===== src/rtl/uart_core_sched.sv =====
// Avalon-MM master for uart_core: shares the transmitter between two byte requesters
// (round-robin, STATUS-polled) and drains received bytes on IRQ into a valid/ready output.
module uart_core_sched #(
   parameter int         POLL_GAP    = 4,
   parameter logic [3:0] ADDR_TXDATA = 4'h0,
   parameter logic [3:0] ADDR_STATUS = 4'h1,
   parameter logic [3:0] ADDR_RXDATA = 4'h2
) (
   input  logic       clk_i,
   input  logic       arst_n_i,
   input  logic [7:0] req0_data_i,
   input  logic       req0_valid_i,
   output logic       req0_ready_o,
   input  logic [7:0] req1_data_i,
   input  logic       req1_valid_i,
   output logic       req1_ready_o,
   output logic [7:0] rx_data_o,
   output logic       rx_valid_o,
   input  logic       rx_ready_i,
   output logic [3:0] avm_address_o,
   output logic       avm_byteenable_o,
   output logic       avm_read_o,
   output logic       avm_write_o,
   output logic [7:0] avm_writedata_o,
   input  logic [7:0] avm_readdata_i,
   input  logic       uart_irq_i,
   output logic       busy_o
);
   // state     | meaning
   // IDLE      | pick RX service (priority) or a TX poll for the held/new grant
   // POLL_RD   | STATUS read strobe
   // POLL_WAIT | STATUS readdata valid; decide write, back-off or release
   // GAP       | back-off after a busy poll, grant kept
   // TX_WR     | TXDATA write strobe, granted requester's ready pulses
   // RX_RD     | RXDATA read strobe
   // RX_WAIT   | capture received byte into the output register
   // SETTLE    | give uart_core a cycle to drop IRQ before it is looked at again

   localparam int GAP_W = (POLL_GAP > 0) ? $clog2(POLL_GAP + 1) : 1;
   localparam logic [GAP_W-1:0] GAP_LOAD = (POLL_GAP > 0) ? GAP_W'(POLL_GAP - 1) : '0;

   typedef enum logic [2:0] {
      S_IDLE, S_POLL_RD, S_POLL_WAIT, S_GAP, S_TX_WR, S_RX_RD, S_RX_WAIT, S_SETTLE
   } state_t;

   state_t             state, state_nx;
   logic               grant_held, grant_held_nx;
   logic               grant_id, grant_id_nx;
   logic               rr_ptr, rr_ptr_nx;
   logic [GAP_W-1:0]   gap_cnt, gap_cnt_nx;
   logic               granted_valid;
   logic [7:0]         granted_data;

   assign granted_valid = grant_id ? req1_valid_i : req0_valid_i;
   assign granted_data  = grant_id ? req1_data_i  : req0_data_i;
   assign busy_o        = (state != S_IDLE);

   always_ff @(posedge clk_i or negedge arst_n_i) begin
      if (!arst_n_i) begin
         state      <= S_IDLE;
         grant_held <= 1'b0;
         grant_id   <= 1'b0;
         rr_ptr     <= 1'b0;
         gap_cnt    <= '0;
      end else begin
         state      <= state_nx;
         grant_held <= grant_held_nx;
         grant_id   <= grant_id_nx;
         rr_ptr     <= rr_ptr_nx;
         gap_cnt    <= gap_cnt_nx;
      end
   end

   always_ff @(posedge clk_i or negedge arst_n_i) begin
      if (!arst_n_i) begin
         rx_data_o  <= 8'h00;
         rx_valid_o <= 1'b0;
      end else if (state == S_RX_WAIT) begin
         rx_data_o  <= avm_readdata_i;
         rx_valid_o <= 1'b1;
      end else if (rx_valid_o && rx_ready_i) begin
         rx_valid_o <= 1'b0;
      end
   end

   always_comb begin
      state_nx         = state;
      grant_held_nx    = grant_held;
      grant_id_nx      = grant_id;
      rr_ptr_nx        = rr_ptr;
      gap_cnt_nx       = gap_cnt;
      avm_address_o    = ADDR_STATUS;
      avm_read_o       = 1'b0;
      avm_write_o      = 1'b0;
      avm_byteenable_o = 1'b0;
      avm_writedata_o  = 8'h00;
      req0_ready_o     = 1'b0;
      req1_ready_o     = 1'b0;
      case (state)
         S_IDLE: begin
            if (uart_irq_i && !rx_valid_o) begin
               state_nx = S_RX_RD;
            end else if (grant_held || req0_valid_i || req1_valid_i) begin
               state_nx = S_POLL_RD;
               if (!grant_held) begin
                  grant_held_nx = 1'b1;
                  grant_id_nx   = (req0_valid_i && req1_valid_i) ? rr_ptr : req1_valid_i;
               end
            end
         end
         S_POLL_RD: begin
            avm_read_o    = 1'b1;
            avm_address_o = ADDR_STATUS;
            state_nx      = S_POLL_WAIT;
         end
         S_POLL_WAIT: begin
            if (!granted_valid) begin
               grant_held_nx = 1'b0;
               state_nx      = S_IDLE;
            end else if (avm_readdata_i[0]) begin
               state_nx = S_TX_WR;
            end else if (POLL_GAP == 0) begin
               state_nx = S_IDLE;
            end else begin
               gap_cnt_nx = GAP_LOAD;
               state_nx   = S_GAP;
            end
         end
         S_GAP: begin
            // grant stays latched so a slow transmitter cannot starve the holder
            if (gap_cnt == '0) state_nx = S_IDLE;
            else               gap_cnt_nx = gap_cnt - 1'b1;
         end
         S_TX_WR: begin
            avm_write_o      = 1'b1;
            avm_address_o    = ADDR_TXDATA;
            avm_byteenable_o = 1'b1;
            avm_writedata_o  = granted_data;
            req0_ready_o     = !grant_id;
            req1_ready_o     = grant_id;
            rr_ptr_nx        = !grant_id;
            grant_held_nx    = 1'b0;
            state_nx         = S_IDLE;
         end
         S_RX_RD: begin
            avm_read_o    = 1'b1;
            avm_address_o = ADDR_RXDATA;
            state_nx      = S_RX_WAIT;
         end
         S_RX_WAIT: state_nx = S_SETTLE;
         S_SETTLE:  state_nx = S_IDLE;
         default:   state_nx = S_IDLE;
      endcase
   end

endmodule


===== config.mk =====
export PLATFORM = asap7
export DESIGN_NAME = uart_core_sched
export DESIGN_NICKNAME = d
export VERILOG_FILES = /design/src/rtl/uart_core_sched.sv
export SDC_FILE = /design/constraint.sdc
export NUM_CORES = 1
export LEC_CHECK = 0
export ABC_AREA = 1
export BUFFER_PORTS_ARGS = -buffer_cell BUFx2_ASAP7_75t_R
export CAP_MARGIN = 40
export CORE_MARGIN = 3
export CORE_UTILIZATION = 45
export CORNER = TC
export DETAILED_ROUTE_END_ITERATION = 6
export GPL_TIMING_DRIVEN = 0
export HOLD_SLACK_MARGIN = 8.0
export PLACE_DENSITY = 0.77
export SLEW_MARGIN = 10
export SYNTH_ARGS = -nofsm -noshare
export SYNTH_HDL_FRONTEND = slang
export SYNTH_SLANG_ARGS = --single-unit

===== constraint.sdc =====
# times in ps, capacitances in fF
create_clock -name clk_i -period 240 [get_ports clk_i]
set_clock_uncertainty 10 [all_clocks]
set_input_delay 0 -clock clk_i [delete_from_list [all_inputs] [get_ports clk_i]]
set_output_delay 0 -clock clk_i [all_outputs]
set_load 5 [all_outputs]

===== asap7_excerpts/config.mk =====
# From asap7/config.mk (excerpt)
# A value set with ?= is a default, which the design's own settings replace.
export DONT_USE_CELLS          = *x1p*_ASAP7* *xp*_ASAP7*
export DONT_USE_CELLS          += SDF* ICG*
export PLACE_DENSITY ?= 0.60
export MIN_ROUTING_LAYER       ?= M2
export MIN_CLK_ROUTING_LAYER   ?= M4
export MAX_ROUTING_LAYER       ?= M7

===== asap7_excerpts/tech.lef =====
# From asap7/lef/asap7_tech_1x_201209.lef (excerpt)
LAYER M1
  TYPE ROUTING ;
  DIRECTION VERTICAL ;
  PITCH 0.036 ;
  WIDTH 0.018 ;
END M1
LAYER M2
  TYPE ROUTING ;
  DIRECTION HORIZONTAL ;
  WIDTH 0.018 ;
  PITCH 0.045 0.036 ;
END M2
LAYER M3
  TYPE ROUTING ;
  DIRECTION VERTICAL ;
  PITCH 0.036 ;
  WIDTH 0.018 ;
END M3
LAYER M4
  TYPE ROUTING ;
  DIRECTION HORIZONTAL ;
  PITCH 0.048 ;
  WIDTH 0.024 ;
END M4
LAYER M5
  TYPE ROUTING ;
  DIRECTION VERTICAL ;
  PITCH 0.048 ;
  WIDTH 0.024 ;
END M5
LAYER M6
  TYPE ROUTING ;
  DIRECTION HORIZONTAL ;
  PITCH 0.064 ;
  WIDTH 0.032 ;
END M6
LAYER M7
  TYPE ROUTING ;
  DIRECTION VERTICAL ;
  PITCH 0.064 ;
  WIDTH 0.032 ;
  TYPE ROUTING ;
  DIRECTION VERTICAL ;
END M7
# From asap7/lef/asap7sc7p5t_28_R_1x_220121a.lef (excerpt)
SITE asap7sc7p5t
  CLASS CORE ;
  SIZE 0.054 BY 0.270 ;
END asap7sc7p5t

===== asap7_excerpts/setRC.tcl =====
# From asap7/setRC.tcl (excerpt)
# Resistance in kohm and capacitance in fF, per um of wire. Final timing uses extracted values instead.
set_layer_rc -layer M2 -resistance 4.62311E-02 -capacitance 1.84542E-01
set_layer_rc -layer M3 -resistance 3.63251E-02 -capacitance 1.53955E-01
set_layer_rc -layer M4 -resistance 2.03083E-02 -capacitance 1.89434E-01
set_layer_rc -layer M5 -resistance 1.93005E-02 -capacitance 1.71593E-01
set_layer_rc -layer M6 -resistance 1.18619E-02 -capacitance 1.76146E-01
set_layer_rc -layer M7 -resistance 1.25311E-02 -capacitance 1.47030E-01
set_wire_rc -signal -resistance 3.23151E-02 -capacitance 1.73323E-01
set_wire_rc -clock -resistance 5.13971E-02 -capacitance 1.44549E-01

===== asap7_excerpts/cells.lib =====
/* An excerpt, not the whole library; the values are those that the flow read. It holds, for a
   selection of cell families, the type with the most instances after synthesis of run 1. Some cells
   of the worst setup path after synthesis of run 1 are included. Delay tables are given for some
   arcs of that path. Units and nominal conditions, the same in each file, are given once. Other
   cells, attributes and tables are omitted. */
/* asap7/lib/NLDM/asap7sc7p5t_AO_RVT_TT_nldm_211120.lib.gz */
library (asap7sc7p5t_AO_RVT_TT_nldm_211120) {
  delay_model : table_lookup;
  capacitive_load_unit (1,ff);
  leakage_power_unit : "1pW";
  time_unit : "1ps";
  voltage_unit : "1V";
  input_threshold_pct_fall : 50;
  input_threshold_pct_rise : 50;
  nom_temperature : 25;
  nom_voltage : 0.7;
  output_threshold_pct_fall : 50;
  output_threshold_pct_rise : 50;
  slew_lower_threshold_pct_fall : 10;
  slew_lower_threshold_pct_rise : 10;
  slew_upper_threshold_pct_fall : 90;
  slew_upper_threshold_pct_rise : 90;
  operating_conditions (PVT_0P7V_25C) {
    process : 1;
    temperature : 25;
    voltage : 0.7;
  }
  cell (AO21x1_ASAP7_75t_R) {
    area : 0.08748;
    leakage_power () {
      value : 121.333;
    }
    pin (Y) {
      direction : output;
      function : "(A1 * A2) + (B)";
    }
    pin (A1) {
      direction : input;
      capacitance : 0.556025;
      rise_capacitance : 0.556025;
      fall_capacitance : 0.547479;
    }
    pin (A2) {
      direction : input;
      capacitance : 0.57002;
      rise_capacitance : 0.57002;
      fall_capacitance : 0.56961;
    }
    pin (B) {
      direction : input;
      capacitance : 0.570737;
      rise_capacitance : 0.56451;
      fall_capacitance : 0.570737;
    }
  }
}
/* asap7/lib/NLDM/asap7sc7p5t_INVBUF_RVT_TT_nldm_220122.lib.gz */
library (asap7sc7p5t_INVBUF_RVT_TT_nldm_211120) {
  lu_table_template (delay_template_7x7_x1) {
    variable_1 : input_net_transition;
    variable_2 : total_output_net_capacitance;
  }
  cell (INVx1_ASAP7_75t_R) {
    area : 0.04374;
    leakage_power () {
      value : 51.1588;
    }
    pin (Y) {
      direction : output;
      function : "!A";
    }
    pin (A) {
      direction : input;
      capacitance : 0.619928;
      rise_capacitance : 0.619928;
      fall_capacitance : 0.619647;
    }
  }
  cell (INVx3_ASAP7_75t_R) {
    area : 0.0729;
    pin (Y) {
      direction : output;
      function : "!A";
      timing () {
        related_pin : "A";
        timing_sense : negative_unate;
        timing_type : combinational;
        cell_rise (delay_template_7x7_x1) {
          index_1 ("5, 10, 20, 40, 80, 160, 320");
          index_2 ("1.44, 2.88, 5.76, 11.52, 23.04, 46.08, 92.16");
          values ( \
            "5.67439, 7.67368, 11.4875, 19.1466, 34.3457, 64.7798, 125.608", \
            "7.34111, 9.49277, 13.3293, 20.9663, 36.239, 66.6244, 127.381", \
            "9.74644, 12.6132, 17.0909, 24.6852, 39.9343, 70.3694, 131.102", \
            "12.9711, 17.0825, 23.2044, 32.3012, 47.6313, 77.7937, 138.528", \
            "17.4145, 23.0968, 31.5099, 44.1466, 62.6598, 93.1157, 153.597", \
            "23.4806, 31.1677, 43.0006, 60.4669, 86.3194, 123.729, 184.515", \
            "31.9777, 42.3692, 58.5089, 82.7628, 118.345, 170.344, 244.917" \
          );
        }
      }
    }
    pin (A) {
      direction : input;
      capacitance : 1.76686;
      rise_capacitance : 1.76574;
      fall_capacitance : 1.76686;
    }
  }
}
/* asap7/lib/NLDM/asap7sc7p5t_SEQ_RVT_TT_nldm_220123.lib */
library (asap7sc7p5t_SEQ_RVT_TT_nldm_220123) {
  cell (DFFASRHQNx1_ASAP7_75t_R) {
    area : 0.37908;
    leakage_power () {
      value : 288.555;
    }
    pin (QN) {
      direction : output;
      function : "IQN";
    }
    pin (CLK) {
      direction : input;
      capacitance : 0.462899;
      rise_capacitance : 0.462899;
      fall_capacitance : 0.461096;
    }
    pin (D) {
      direction : input;
      capacitance : 0.561679;
      rise_capacitance : 0.561679;
      fall_capacitance : 0.558755;
    }
    pin (RESETN) {
      direction : input;
      capacitance : 0.73979;
      rise_capacitance : 0.73979;
      fall_capacitance : 0.737324;
    }
    pin (SETN) {
      direction : input;
      capacitance : 1.07945;
      rise_capacitance : 1.07724;
      fall_capacitance : 1.07945;
    }
    ff (IQN,IQNN) {
      clear : "!SETN";
      clocked_on : "CLK";
      next_state : "!D";
      preset : "!RESETN";
    }
  }
}
/* asap7/lib/NLDM/asap7sc7p5t_SIMPLE_RVT_TT_nldm_211120.lib.gz */
library (asap7sc7p5t_SIMPLE_RVT_TT_nldm_211120) {
  lu_table_template (delay_template_7x7_x1) {
    variable_1 : input_net_transition;
    variable_2 : total_output_net_capacitance;
  }
  cell (NAND2x1_ASAP7_75t_R) {
    area : 0.08748;
    leakage_power () {
      value : 91.2355;
    }
    pin (Y) {
      direction : output;
      function : "(!A) + (!B)";
    }
    pin (A) {
      direction : input;
      capacitance : 0.990183;
      rise_capacitance : 0.990183;
      fall_capacitance : 0.953971;
    }
    pin (B) {
      direction : input;
      capacitance : 0.990331;
      rise_capacitance : 0.988843;
      fall_capacitance : 0.990331;
    }
  }
  cell (NOR2x1_ASAP7_75t_R) {
    area : 0.08748;
    leakage_power () {
      value : 82.0628;
    }
    pin (Y) {
      direction : output;
      function : "(!A * !B)";
      timing () {
        related_pin : "B";
        timing_sense : negative_unate;
        timing_type : combinational;
        cell_rise (delay_template_7x7_x1) {
          index_1 ("5, 10, 20, 40, 80, 160, 320");
          index_2 ("0.72, 1.44, 2.88, 5.76, 11.52, 23.04, 46.08");
          values ( \
            "8.21993, 11.1629, 16.8677, 28.0452, 50.4656, 95.2178, 184.709", \
            "9.71345, 12.7294, 18.3724, 29.6078, 52.0548, 96.8005, 186.4", \
            "12.2779, 15.8252, 21.623, 32.8967, 55.2697, 99.886, 189.438", \
            "15.6756, 20.4139, 27.8606, 39.4473, 61.8779, 106.531, 195.971", \
            "19.9003, 26.358, 36.3008, 51.8688, 75.5422, 120.47, 208.914", \
            "25.2662, 33.8815, 47.4124, 68.0857, 99.8104, 147.629, 237.408", \
            "31.9081, 43.0836, 61.2083, 89.1961, 132.093, 195.567, 292.277" \
          );
        }
      }
    }
    pin (A) {
      direction : input;
      capacitance : 1.00136;
      rise_capacitance : 0.963743;
      fall_capacitance : 1.00136;
    }
    pin (B) {
      direction : input;
      capacitance : 1.01718;
      rise_capacitance : 1.01718;
      fall_capacitance : 1.01471;
    }
  }
}

== Use of the excerpt's cells after synthesis of run 1 ==
Cells by type
  INVx1: number 21, area 0.919 sq um
  NOR2x1: number 20, area 1.750 sq um
  DFFASRHQNx1: number 18, area 6.823 sq um
  NAND2x1: number 14, area 1.225 sq um
  AO21x1: number 11, area 0.962 sq um
  INVx3: number 1, area 0.073 sq um
  types not in the excerpt (21): number 59, area 6.998 sq um
  all cells: number 144, area 18.750 sq um

== Worst setup path after synthesis of run 1, arc by arc ==
No wires, ideal clock.
Start of the path
  path kind: reg2reg
  launch clock arrival: 0.0 ps
Arcs
  DFFASRHQNx1: pins CLK to QN, transitions rise to fall, slew at the input 0.0 ps, fanout 5, load capacitance 7.29 fF, arc delay 84.7 ps, arrival at the output 84.7 ps
  INVx3: pins A to Y, transitions fall to rise, slew at the input 65.9 ps, fanout 5, load capacitance 4.45 fF, arc delay 25.1 ps, arrival at the output 109.8 ps
  NAND2x1: pins B to Y, transitions rise to fall, slew at the input 29.0 ps, fanout 2, load capacitance 6.01 fF, arc delay 29.8 ps, arrival at the output 139.5 ps
  NOR2x1: pins B to Y, transitions fall to rise, slew at the input 42.5 ps, fanout 2, load capacitance 5.96 fF, arc delay 41.0 ps, arrival at the output 180.6 ps
  AOI211x1: pins C to Y, transitions rise to fall, slew at the input 59.2 ps, fanout 1, load capacitance 0.95 fF, arc delay 20.0 ps, arrival at the output 200.6 ps
  NAND2x1: pins A to Y, transitions fall to rise, slew at the input 27.1 ps, fanout 1, load capacitance 0.56 fF, arc delay 17.0 ps, arrival at the output 217.6 ps
End of the path
  arrival time: 217.6 ps
  data required time: 204.8 ps
  setup slack: -12.8 ps

==> results of run 1 <==
worst max-delay path, delay by kind of cell, from the launching register on:
kind            cells  cell delay, ps
compound gates      1              29
buf+inv             3              58
simple gates        3              56
flops               1              65
where the power goes:
group	total (W)	internal, W	leakage [nW]	switching, W
clock	0.0000399	0.0000131	0.205	0.0000268
sequential	0.000177	0.000143	3.04	0.0000339
combinational	0.000587	0.000266	24.4	0.000320
total	0.000804	0.000423	27.6	0.000381
repair_timing:
item,4_1_cts,5_1_grt
hold buffers,36,0
gates resized for setup,38,23
endpoints found under the hold margin,33,0
gates cloned,2,0
setup buffers,9,9
pin swaps,15,17
setup endpoints to repair,27,27
placed cells by master (no fill, tap or decap), types with 6 or more instances in the layout:
master and instances:
AO21x1_ASAP7_75t_R 11, AO22x2_ASAP7_75t_R 8, AOI21x1_ASAP7_75t_R 8, BUFx2_ASAP7_75t_R 81
BUFx3_ASAP7_75t_R 16, BUFx6f_ASAP7_75t_R 20, DFFASRHQNx1_ASAP7_75t_R 18, INVx1_ASAP7_75t_R 21
NAND2x1_ASAP7_75t_R 11, NAND2x2_ASAP7_75t_R 6, NAND3x1_ASAP7_75t_R 6, NOR2x1_ASAP7_75t_R 18
OAI21x1_ASAP7_75t_R 6, TIEHIx1_ASAP7_75t_R 18
flip-flops by register name, summed over array words and instances, names as in the netlist:
name and flops:
state 3, rr_ptr 1, rx_valid_o 1, gap_cnt 3, grant_id 1, rx_data_o 8, grant_held 1
cell families (layout without fill, tap and decap cells):
kind of cell	count (synthesis)	after routing
other cells	2	20
buf+inv	32	145
simple gates	56	56
flops	18	18
xor+xnor	1	1
compound gates	35	35
final timing paths:
check	from	end	slack, ps	depth (start not counted)
min in group asynchronous	arst_n_i	rx_data_o[7]$_DFFE_PN0P_	12	5
hold reg to reg	gap_cnt[2]$_DFFE_PN0P_	gap_cnt[2]$_DFFE_PN0P_	51	1
hold / removal	uart_irq_i	state[2]$_DFFE_PN0P_	7	5
setup reg to reg	state[1]$_DFFE_PN0P_	state[0]$_DFFE_PN0P_	-8	7
setup / recovery	state[1]$_DFFE_PN0P_	avm_writedata_o[7]	-27	7
max in group asynchronous	arst_n_i	state[2]$_DFFE_PN0P_	184	5
metal layers:
metal / vias up / GRT usage (%)
M7: - / 0
M4: 24 / 3.819
M3: 124 / 9.655
M5: 0 / 1.171
M6: 0 / 0
M2: 952 / 8.288
M1: 696 / -
cell type report:
type | instances | area, um^2
sequential | 18 | 6.823
inverter | 25 | 1.254
timing repair inverter | 1 | 0.05832
tap | 46 | 1.341
fill | 195 | 8.515
multi-input combinational | 92 | 10.59
timing repair buffer | 109 | 9.360
buffer | 7 | 0.8748
tie | 20 | 0.8748
clock buffer | 3 | 0.2187
metrics by stage:
stage | hold slack (ps) | TNS [ps] | cell area (um^2) | worst slack [ps]
2_1_floorplan | -31.16 | -1.197 | 19.71 | -1.197
3_3_place_gp | 2.471 | -114.5 | 24.99 | -18.47
3_5_place_dp | 3.099 | -118.6 | 24.99 | -18.65
4_1_cts | 9.827 | -177.6 | 29.86 | -22.52
5_1_grt | 8.803 | -378.5 | 31.39 | -33.06
6_report | 6.930 | -250.3 | 31.39 | -26.93
==> out/summary.txt, run 1 <==
============================================================================================
Minimum clock period                                                                266.9 ps
Peak per-stage delay on the critical path                                              65 ps
Clock Tree Root                                                                 BUFx2_ASAP7_75t_R
Most frequent cell after synthesis                                              INVx1_ASAP7_75t_R
Detail Route M4 WL                                                                    111 um
Detail-routed net length per standard cell                                          1.975 um
Number of buffers on the longest clock path                                                2
Number of distinct standard cells referenced by the synthesized netlist                   27
DPL Wire Length                                                                     441.3 um
Ratio of final minimum period to clock period                                         111.2%
Mapped cell area                                                                  18.75 um^2
Number of nets with antenna violations after detailed routing                              0
DRC violation total after the first TritonRoute iteration                                 27
Basic-gate share of the synthesized area counting and, or, nand and nor cells         30.79%
Complex-gate fraction of the synthesized area                                         21.54%
Commonest cells post-synth                                                      21 x INVx1_ASAP7_75t_R, 20 x NOR2x1_ASAP7_75t_R, 18 x DFFASRHQNx1_ASAP7_75t_R
Final Instance Count excl. Fillers                                                       321
Total global-route track usage                                                        4.700%
# H-tree levels                                                                            1
Setup repair after global routing missed its margin                                     true
Number of cell rows                                                                       23
Max Freq                                                                           3.746 GHz
FF+latch count, synth                                                                     18
Top metal layer carrying routed signals                                                   M5
Critical Path AT                                                                      257 ps
Adder and majority gate portion of the synthesized area                                   0%
Critical path cell sequence                                                     BUFx6f -> NAND2x2 -> NOR2x2 -> NAND2x2 -> INVx2 -> AO22x2 -> BUFx6f
Number of buffers added by the clock tree synthesis step                                   3
Standard cell with the maximum stage delay on the critical path                 DFFASRHQNx1_ASAP7_75t_R
Starting Density                                                                      46.99%
Later-pin clock latency in the skew report                                             45 ps
Minimum setup slack in the final design                                            -26.93 ps
Number of vias after detailed routing                                                   1796
Utilization after layout                                                              78.66%
Slew of the pin with the lowest slew margin                                         78.43 ps
Final setup viols                                                                         19
Share of the synthesized netlist area taken by xor and xnor gates                    0.8554%
Largest area contributor in the synthesized netlist                             DFFASRHQNx1_ASAP7_75t_R
Critical path required time                                                           230 ps
Amount of wire on M3 after detailed routing                                           295 um
Proportion of layout cells with a drive suffix above 1                                54.91%
Area enclosed by the die boundary                                                 155.1 um^2
Number of cells in the design after placement                                            262
Slew headroom                                                                         75.49%
Area Growth Syn to Fin                                                                67.42%
Total DRC errors in the routed layout                                                      0
Top FF cell, synth                                                              DFFASRHQNx1_ASAP7_75t_R
Quantity of I/O buffers inserted on ports                                                 54
Leftover overflow at the end of global routing                                             0
Clock tree from TritonCTS                                                               done
Sort of element at the start of the critical path                                   register
Yosys warns                                                                                1
Largest family of logic cells by synthesized area                               simple AND/OR/NAND/NOR gates
M2 wire length                                                                        196 um
Total of max-cap violations                                                                0
Top Ports                                                                                 57
Hold Vio Cnt, Final                                                                        0
Run status                                                                      finished, violations left
Category of the critical setup timing path                                      register to primary output
Total clock sinks                                                                         18
Proportion of register bits with asynchronous set or reset after synthesis            100.0%
Syn avg cell area                                                                0.1302 um^2
Detailed-route wire length                                                            634 um
Kind of end point of the critical path                                          primary output
Max Transition Viols Final                                                                 0
TritonRoute pass-1 iters                                                                   2
Number of global-route vias before repair                                               1725
Yosys top cell area share                                                             36.39%
NumNets Final                                                                            307
Power density over cell area                                                    25600 mW/mm^2
Wire length of the first global-routing pass                                          899 um
Sequential fraction of the synthesis area                                             36.39%
Violated checks                                                                 negative setup slack
Diode insertion count for antenna repair                                                   0
Total power                                                                      0.0008037 W
RD Place Congestion                                                                   0.5313
Clock-pin slew on the worst setup and hold paths                                       32 ps
Maximum vdd ir drop                                                                 7.621 mV
Die height                                                                          12.45 um
Crit Path Max Fanout                                                                       4
Gate Count Post-Synth                                                                    144
Horizontal extent of the die                                                        12.45 um
Path category of the worst min-delay check                                      primary input to register
Via density per instance                                                               5.595
Core footprint                                                                    39.91 um^2
Dominant cells by area after synthesis                                          DFFASRHQNx1_ASAP7_75t_R 36%, NOR2x1_ASAP7_75t_R 9.3%, NAND2x1_ASAP7_75t_R 6.5%
Standby leakage power                                                               27.62 nW
Pin count of the biggest net entering global routing                                      19
============================================================================================
No activity file was read; power rests on OpenSTA's default activity.
==> run 2: changes to the inputs <==
ABC_CLOCK_PERIOD_IN_PS = 346   (was unset)
CORE_UTILIZATION = 54   (was 45)
PLACE_DENSITY = 0.87   (was 0.77)
RECOVER_POWER = 50   (was unset)
clock period = 346 ps   (was 240 ps; I/O delays follow)
==> out/summary.txt, run 2 (same netlist as run 1, synthesis figures left out) <==
==============================================================================
Leftover overflow at the end of global routing                               0
Detail Route M4 WL                                                      118 um
R2R Path End                                                      rx_data_o[3]$_DFFE_PN0P_
Storage cell area                                                   6.823 um^2
Leading cell type in the layout, fill and taps excluded           BUFx2_ASAP7_75t_R
Fill cell total of the finished layout                                     102
Horizontal extent of the die                                          11.89 um
Launch point of the worst reg-to-reg path                         state[2]$_DFFE_PN0P_
RD Place Congestion                                                     0.5479
Power density over cell area                                      17980 mW/mm^2
Number of buffers on the longest clock path                                  2
Footprint of the multi-input gates                                  9.914 um^2
Core footprint                                                      31.49 um^2
Top flop regs                                                     rx_data_o x8, gap_cnt x3, state x3
Clock Tree Root                                                   BUFx2_ASAP7_75t_R
Int Power                                                          0.0002502 W
Minimum clock period                                                  314.2 ps
Total power                                                        0.0005003 W
Crit Path Max Fanout                                                         9
Slew headroom                                                           74.33%
Later-pin clock latency in the skew report                               46 ps
Number of vias after detailed routing                                     1852
Standard cell with the maximum stage delay on the critical path   DFFASRHQNx1_ASAP7_75t_R
Area enclosed by the die boundary                                   141.4 um^2
Pin count of the biggest net entering global routing                        19
Commonest cells after routing, fill and taps aside                102 x BUFx2_ASAP7_75t_R, 21 x INVx1_ASAP7_75t_R, 21 x NOR2x1_ASAP7_75t_R
NumNets Final                                                              291
Category of the critical setup timing path                        register to primary output
Psw                                                                0.0002501 W
Via density per instance                                                 6.173
Total negative setup slack                                                0 ps
Most flop-heavy register                                             rx_data_o
Net switching fraction of the power                                     49.99%
Quantity of I/O buffers inserted on ports                                   54
Number of nets with antenna violations after detailed routing                0
Number of flip-flops under the largest register name                         8
Total of max-cap violations                                                  0
Sum of buffers and inverters on the critical path                            3
Kind of end point of the critical path                            primary output
Die height                                                            11.89 um
Utilization after layout                                                88.33%
Total clock sinks                                                           18
Total global-route track usage                                          5.367%
Reg2Reg Depth                                                                6
Wire length of the first global-routing pass                            948 um
Total DRC errors in the routed layout                                        0
DPL Wire Length                                                       452.5 um
Hold Vio Cnt, Final                                                          0
Top Ports                                                                   57
Clock power share                                                         7.7%
Cts repair resizes                                                           0
Area Growth Syn to Fin                                                  48.37%
Maximum vdd ir drop                                                   12.12 mV
Proportion of layout cells with a drive suffix above 1                  48.85%
Max Transition Viols Final                                                   0
Number of global-route vias before repair                                 1719
Max Freq                                                             3.183 GHz
Detail-routed net length per standard cell                            2.143 um
Amount of wire on M3 after detailed routing                             282 um
Relative contribution of sequential cells to total power                 25.6%
Number of buffers added by the clock tree synthesis step                     3
Critical path cell sequence                                       BUFx2 -> NAND2x2 -> NOR2x1 -> NAND2x2 -> INVx4 -> AO22x2 -> BUFx2
M2 wire length                                                          210 um
Detailed-route wire length                                              643 um
# H-tree levels                                                              1
Setup repair after global routing missed its margin                      false
Standby leakage power                                                 20.63 nW
Post-CTS setup buffers                                                       0
Clock tree from TritonCTS                                                 done
Slew of the pin with the lowest slew margin                           82.15 ps
TritonRoute pass-1 iters                                                     3
Path category of the worst min-delay check                        primary input to async pin
Critical Path AT                                                        304 ps
Top cell family by delay on the critical path                     simple AND/OR/NAND/NOR gates
Clock-pin slew on the worst setup and hold paths                         33 ps
Diode insertion count for antenna repair                                     0
DRC violation total after the first TritonRoute iteration                   49
Share of power burned in combinational logic                             66.7%
Final setup viols                                                            0
Number of cell rows                                                         20
Starting Density                                                        59.54%
Register-to-register setup slack                                         80 ps
Critical path required time                                             336 ps
Ratio of final minimum period to clock period                           90.81%
Peak per-stage delay on the critical path                                62 ps
Run status                                                        finished clean
Sort of element at the start of the critical path                     register
==============================================================================
[run 2: metrics by stage]
step                hold WS (ps)  cells  setup WS (ps)  cell area, um^2
floorplan                 -31.16    162          93.24            19.54
global placement           2.378    256          93.37            24.64
detailed placement         3.111    256          92.29            24.64
CTS                        9.878    300          57.30            27.95
global route               10.39    300          24.44            27.82
finish                     8.254    300          31.78            27.82
[run 2: what timing repair did]
| item | in CTS | in global routing |
|---|---|---|
| hold buffers | 40 | 0 |
| setup endpoints to repair | 0 | 0 |
| hold endpoints to repair | 34 | 0 |
[run 2: worst min-delay path, delay by kind of cell]
family / cells / cell delay, ps
buf+inv: 5 / 102
[run 2: how the worst max path moves through the flow]
stage	slack (ps)	cells after the start	to	startpoint
2_1_floorplan	93	5	state[2]$_DFFE_PN0P_	state[2]$_DFFE_PN0P_
4_1_cts	57	7	avm_writedata_o[2]	state[1]$_DFFE_PN0P_
6_report	32	7	avm_writedata_o[2]	state[0]$_DFFE_PN0P_
5_1_grt	24	7	avm_writedata_o[3]	state[0]$_DFFE_PN0P_
3_3_place_gp	93	5	state[2]$_DFFE_PN0P_	state[2]$_DFFE_PN0P_
3_5_place_dp	92	5	state[2]$_DFFE_PN0P_	state[2]$_DFFE_PN0P_
[run 2: layout make-up]
type | count | area share, %
Buffer | 7 | 2.149
Clock buffer | 4 | 1.415
Inverter | 25 | 4.298
Multi-Input combinational cell | 92 | 35.64
Sequential cell | 18 | 24.53
Tap cell | 40 | 4.193
Tie cell | 20 | 3.145
Timing Repair Buffer | 94 | 24.63
[run 2: power groups by stage]
stage,registers (W),logic (W),clock network (W)
floorplan,0.000126,0.000246,0
global placement,0.000128,0.000301,0
detailed placement,0.000129,0.000306,0
CTS,0.000127,0.000331,0.0000373
global route,0.000129,0.000346,0.0000394
finish,0.000128,0.000334,0.0000386
[run 2: metal layers]
metal  up-vias  global-route usage, %  part of all wire (%)
M1         666                      -                     -
M2         979                  10.85                    33
M3         185                  10.26                    44
M4          22                  3.502                    18
M5           0                  1.689                   4.8
M6           0                      0                     0
M7           -                      0                     0
==> run 3: changes to the inputs <==
CTS_BUF_LIST = BUFx8_ASAP7_75t_R   (was unset)
PLACE_DENSITY = unset   (was 0.87)
PLACE_DENSITY_LB_ADDON = 0.15   (was unset)
==> out/summary.txt, run 3 (same netlist as run 1, synthesis figures left out) <==
============================================================================
Instance area after placement                                     24.64 um^2
Critical path required time                                           336 ps
Wire length of the first global-routing pass                          974 um
Clock tree from TritonCTS                                               done
Diode insertion count for antenna repair                                   0
Ratio of final minimum period to clock period                         87.38%
Top flop regs                                                   rx_data_o x8, gap_cnt x3, state x3
Minimum setup slack in the final design                             43.65 ps
Leftover overflow at the end of global routing                             0
Minimum clock period                                                302.3 ps
Final setup viols                                                          0
Total clock sinks                                                         18
Clock Tree Root                                                 BUFx8_ASAP7_75t_R
Total power                                                      0.0005196 W
TritonRoute pass-1 iters                                                   2
Category of the critical setup timing path                      register to primary output
Die height                                                          11.89 um
Leading cell type in the layout, fill and taps excluded         BUFx2_ASAP7_75t_R
Via density per instance                                               6.219
Number of flip-flops under the largest register name                       8
Commonest cells after routing, fill and taps aside              96 x BUFx2_ASAP7_75t_R, 21 x INVx1_ASAP7_75t_R, 20 x NOR2x1_ASAP7_75t_R
DRC violation total after the first TritonRoute iteration                 35
Run status                                                      finished clean
Total global-route track usage                                        5.580%
Top Ports                                                                 57
Number of nets with antenna violations after detailed routing              0
Number of buffers added by the clock tree synthesis step                   3
Total negative setup slack                                              0 ps
Total of max-cap violations                                                0
Net switching fraction of the power                                   48.04%
Share of power burned in combinational logic                           63.5%
Relative contribution of sequential cells to total power               24.9%
NumNets Final                                                            288
Max Transition Viols Final                                                 0
# H-tree levels                                                            1
Detailed-route wire length                                            652 um
DPL Wire Length                                                     458.5 um
Psw                                                              0.0002496 W
Most flop-heavy register                                           rx_data_o
Standby leakage power                                               20.84 nW
Setup repair after global routing missed its margin                    false
Number of buffers on the longest clock path                                2
Placement-stage worst setup slack                                   92.35 ps
Number of vias after detailed routing                                   1847
Core footprint                                                    31.49 um^2
Power density over cell area                                    18660 mW/mm^2
Detail-routed net length per standard cell                          2.195 um
Area enclosed by the die boundary                                 141.4 um^2
Slew of the pin with the lowest slew margin                         80.50 ps
Sort of element at the start of the critical path                   register
Hold Vio Cnt, Final                                                        0
Total DRC errors in the routed layout                                      0
Proportion of layout cells with a drive suffix above 1                47.86%
Quantity of I/O buffers inserted on ports                                 54
Number of global-route vias before repair                               1779
Number of cell rows                                                       20
Kind of end point of the critical path                          primary output
Horizontal extent of the die                                        11.89 um
Max Freq                                                           3.307 GHz
Area Growth Syn to Fin                                                48.52%
Path category of the worst min-delay check                      primary input to register
Later-pin clock latency in the skew report                             45 ps
Cts repair resizes                                                         0
Clock-pin slew on the worst setup and hold paths                       15 ps
Smallest hold slack                                                 11.35 ps
Critical Path AT                                                      292 ps
Clock power share                                                      11.6%
Summed area of non-filler cells in the final layout               27.85 um^2
Slew headroom                                                         74.84%
Pin count of the biggest net entering global routing                      19
Maximum vdd ir drop                                                 11.04 mV
RD Place Congestion                                                   0.5074
Crit Path Max Fanout                                                       9
Int Power                                                        0.0002700 W
Starting Density                                                      59.54%
============================================================================
[run 3: changes by cell type in the layout (fill, tap and decap cells not counted)]
cell and change:
NAND2x2_ASAP7_75t_R -2, NOR2x1_ASAP7_75t_R -1, BUFx2_ASAP7_75t_R -6, BUFx8_ASAP7_75t_R +3
NOR2x2_ASAP7_75t_R +1, NAND2x1_ASAP7_75t_R +2
[run 3: path summary, 6_finish.rpt]
kind,start,end,slack [ps],depth (start not counted)
worst max-delay path,state[0]$_DFFE_PN0P_,avm_writedata_o[2],44,7
worst min-delay path,avm_readdata_i[0],gap_cnt[0]$_DFFE_PN0P_,11,6
worst max register to register,state[2]$_DFFE_PN0P_,rx_data_o[4]$_DFFE_PN0P_,84,6
worst min register to register,gap_cnt[2]$_DFFE_PN0P_,gap_cnt[2]$_DFFE_PN0P_,53,1
max in group asynchronous,arst_n_i,grant_id$_DFFE_PN0P_,289,5
min in group asynchronous,arst_n_i,gap_cnt[2]$_DFFE_PN0P_,15,5
[run 3: what timing repair did]
| item | CTS | global route |
|---|---|---|
| setup buffers | 0 | 0 |
| hold buffers | 37 | 0 |
| setup endpoints to repair | 0 | 0 |
| endpoints found under the hold margin | 33 | 0 |
[run 3: layout make-up]
class	count	area, um^2
fillers	119	3.645
well taps	40	1.166
multi-input cells	92	9.856
tie cells	20	0.8748
flip-flops and latches	18	6.823
plain buffers	7	0.5978
clock buffers	4	0.6998
repair buffers	91	6.634
inverters	25	1.196
[run 3: power groups by stage]
stage	Clock [W]	Combinational (W)	Sequential, W
6_report	0.0000605	0.000330	0.000129
4_1_cts	0.0000599	0.000329	0.000128
3_3_place_gp	0	0.000300	0.000128
5_1_grt	0.0000623	0.000343	0.000130
2_1_floorplan	0	0.000246	0.000126
3_5_place_dp	0	0.000305	0.000129
[run 3: critical path: stages (launching register included)]
cell                     delay, ps
DFFASRHQNx1_ASAP7_75t_R         56
BUFx2_ASAP7_75t_R               37
NAND2x2_ASAP7_75t_R             26
NOR2x2_ASAP7_75t_R              22
NAND2x1_ASAP7_75t_R             30
INVx4_ASAP7_75t_R               16
AO22x2_ASAP7_75t_R              28
BUFx2_ASAP7_75t_R               28
[run 3: metal layers]
metal  part of all wire, %  global-route usage [%]  vias up  wire, um
M1                       -                       -      660         -
M2                      31                   10.77      980       201
M3                      44                   10.78      179       288
M4                      19                   3.731       28       125
M5                     5.5                   2.097        0        36
M6                       0                       0        0         0
M7                       0                       0        -         0
[run 3: per-stage QoR]
| step | util (%) | cells |
|---|---|---|
| after global placement | 78.24 | 256 |
| after floorplan | - | 162 |
| after detailed placement | 78.24 | 256 |
| after global routing | 88.43 | 297 |
| after CTS | 89.03 | 297 |
| final | 88.43 | 297 |
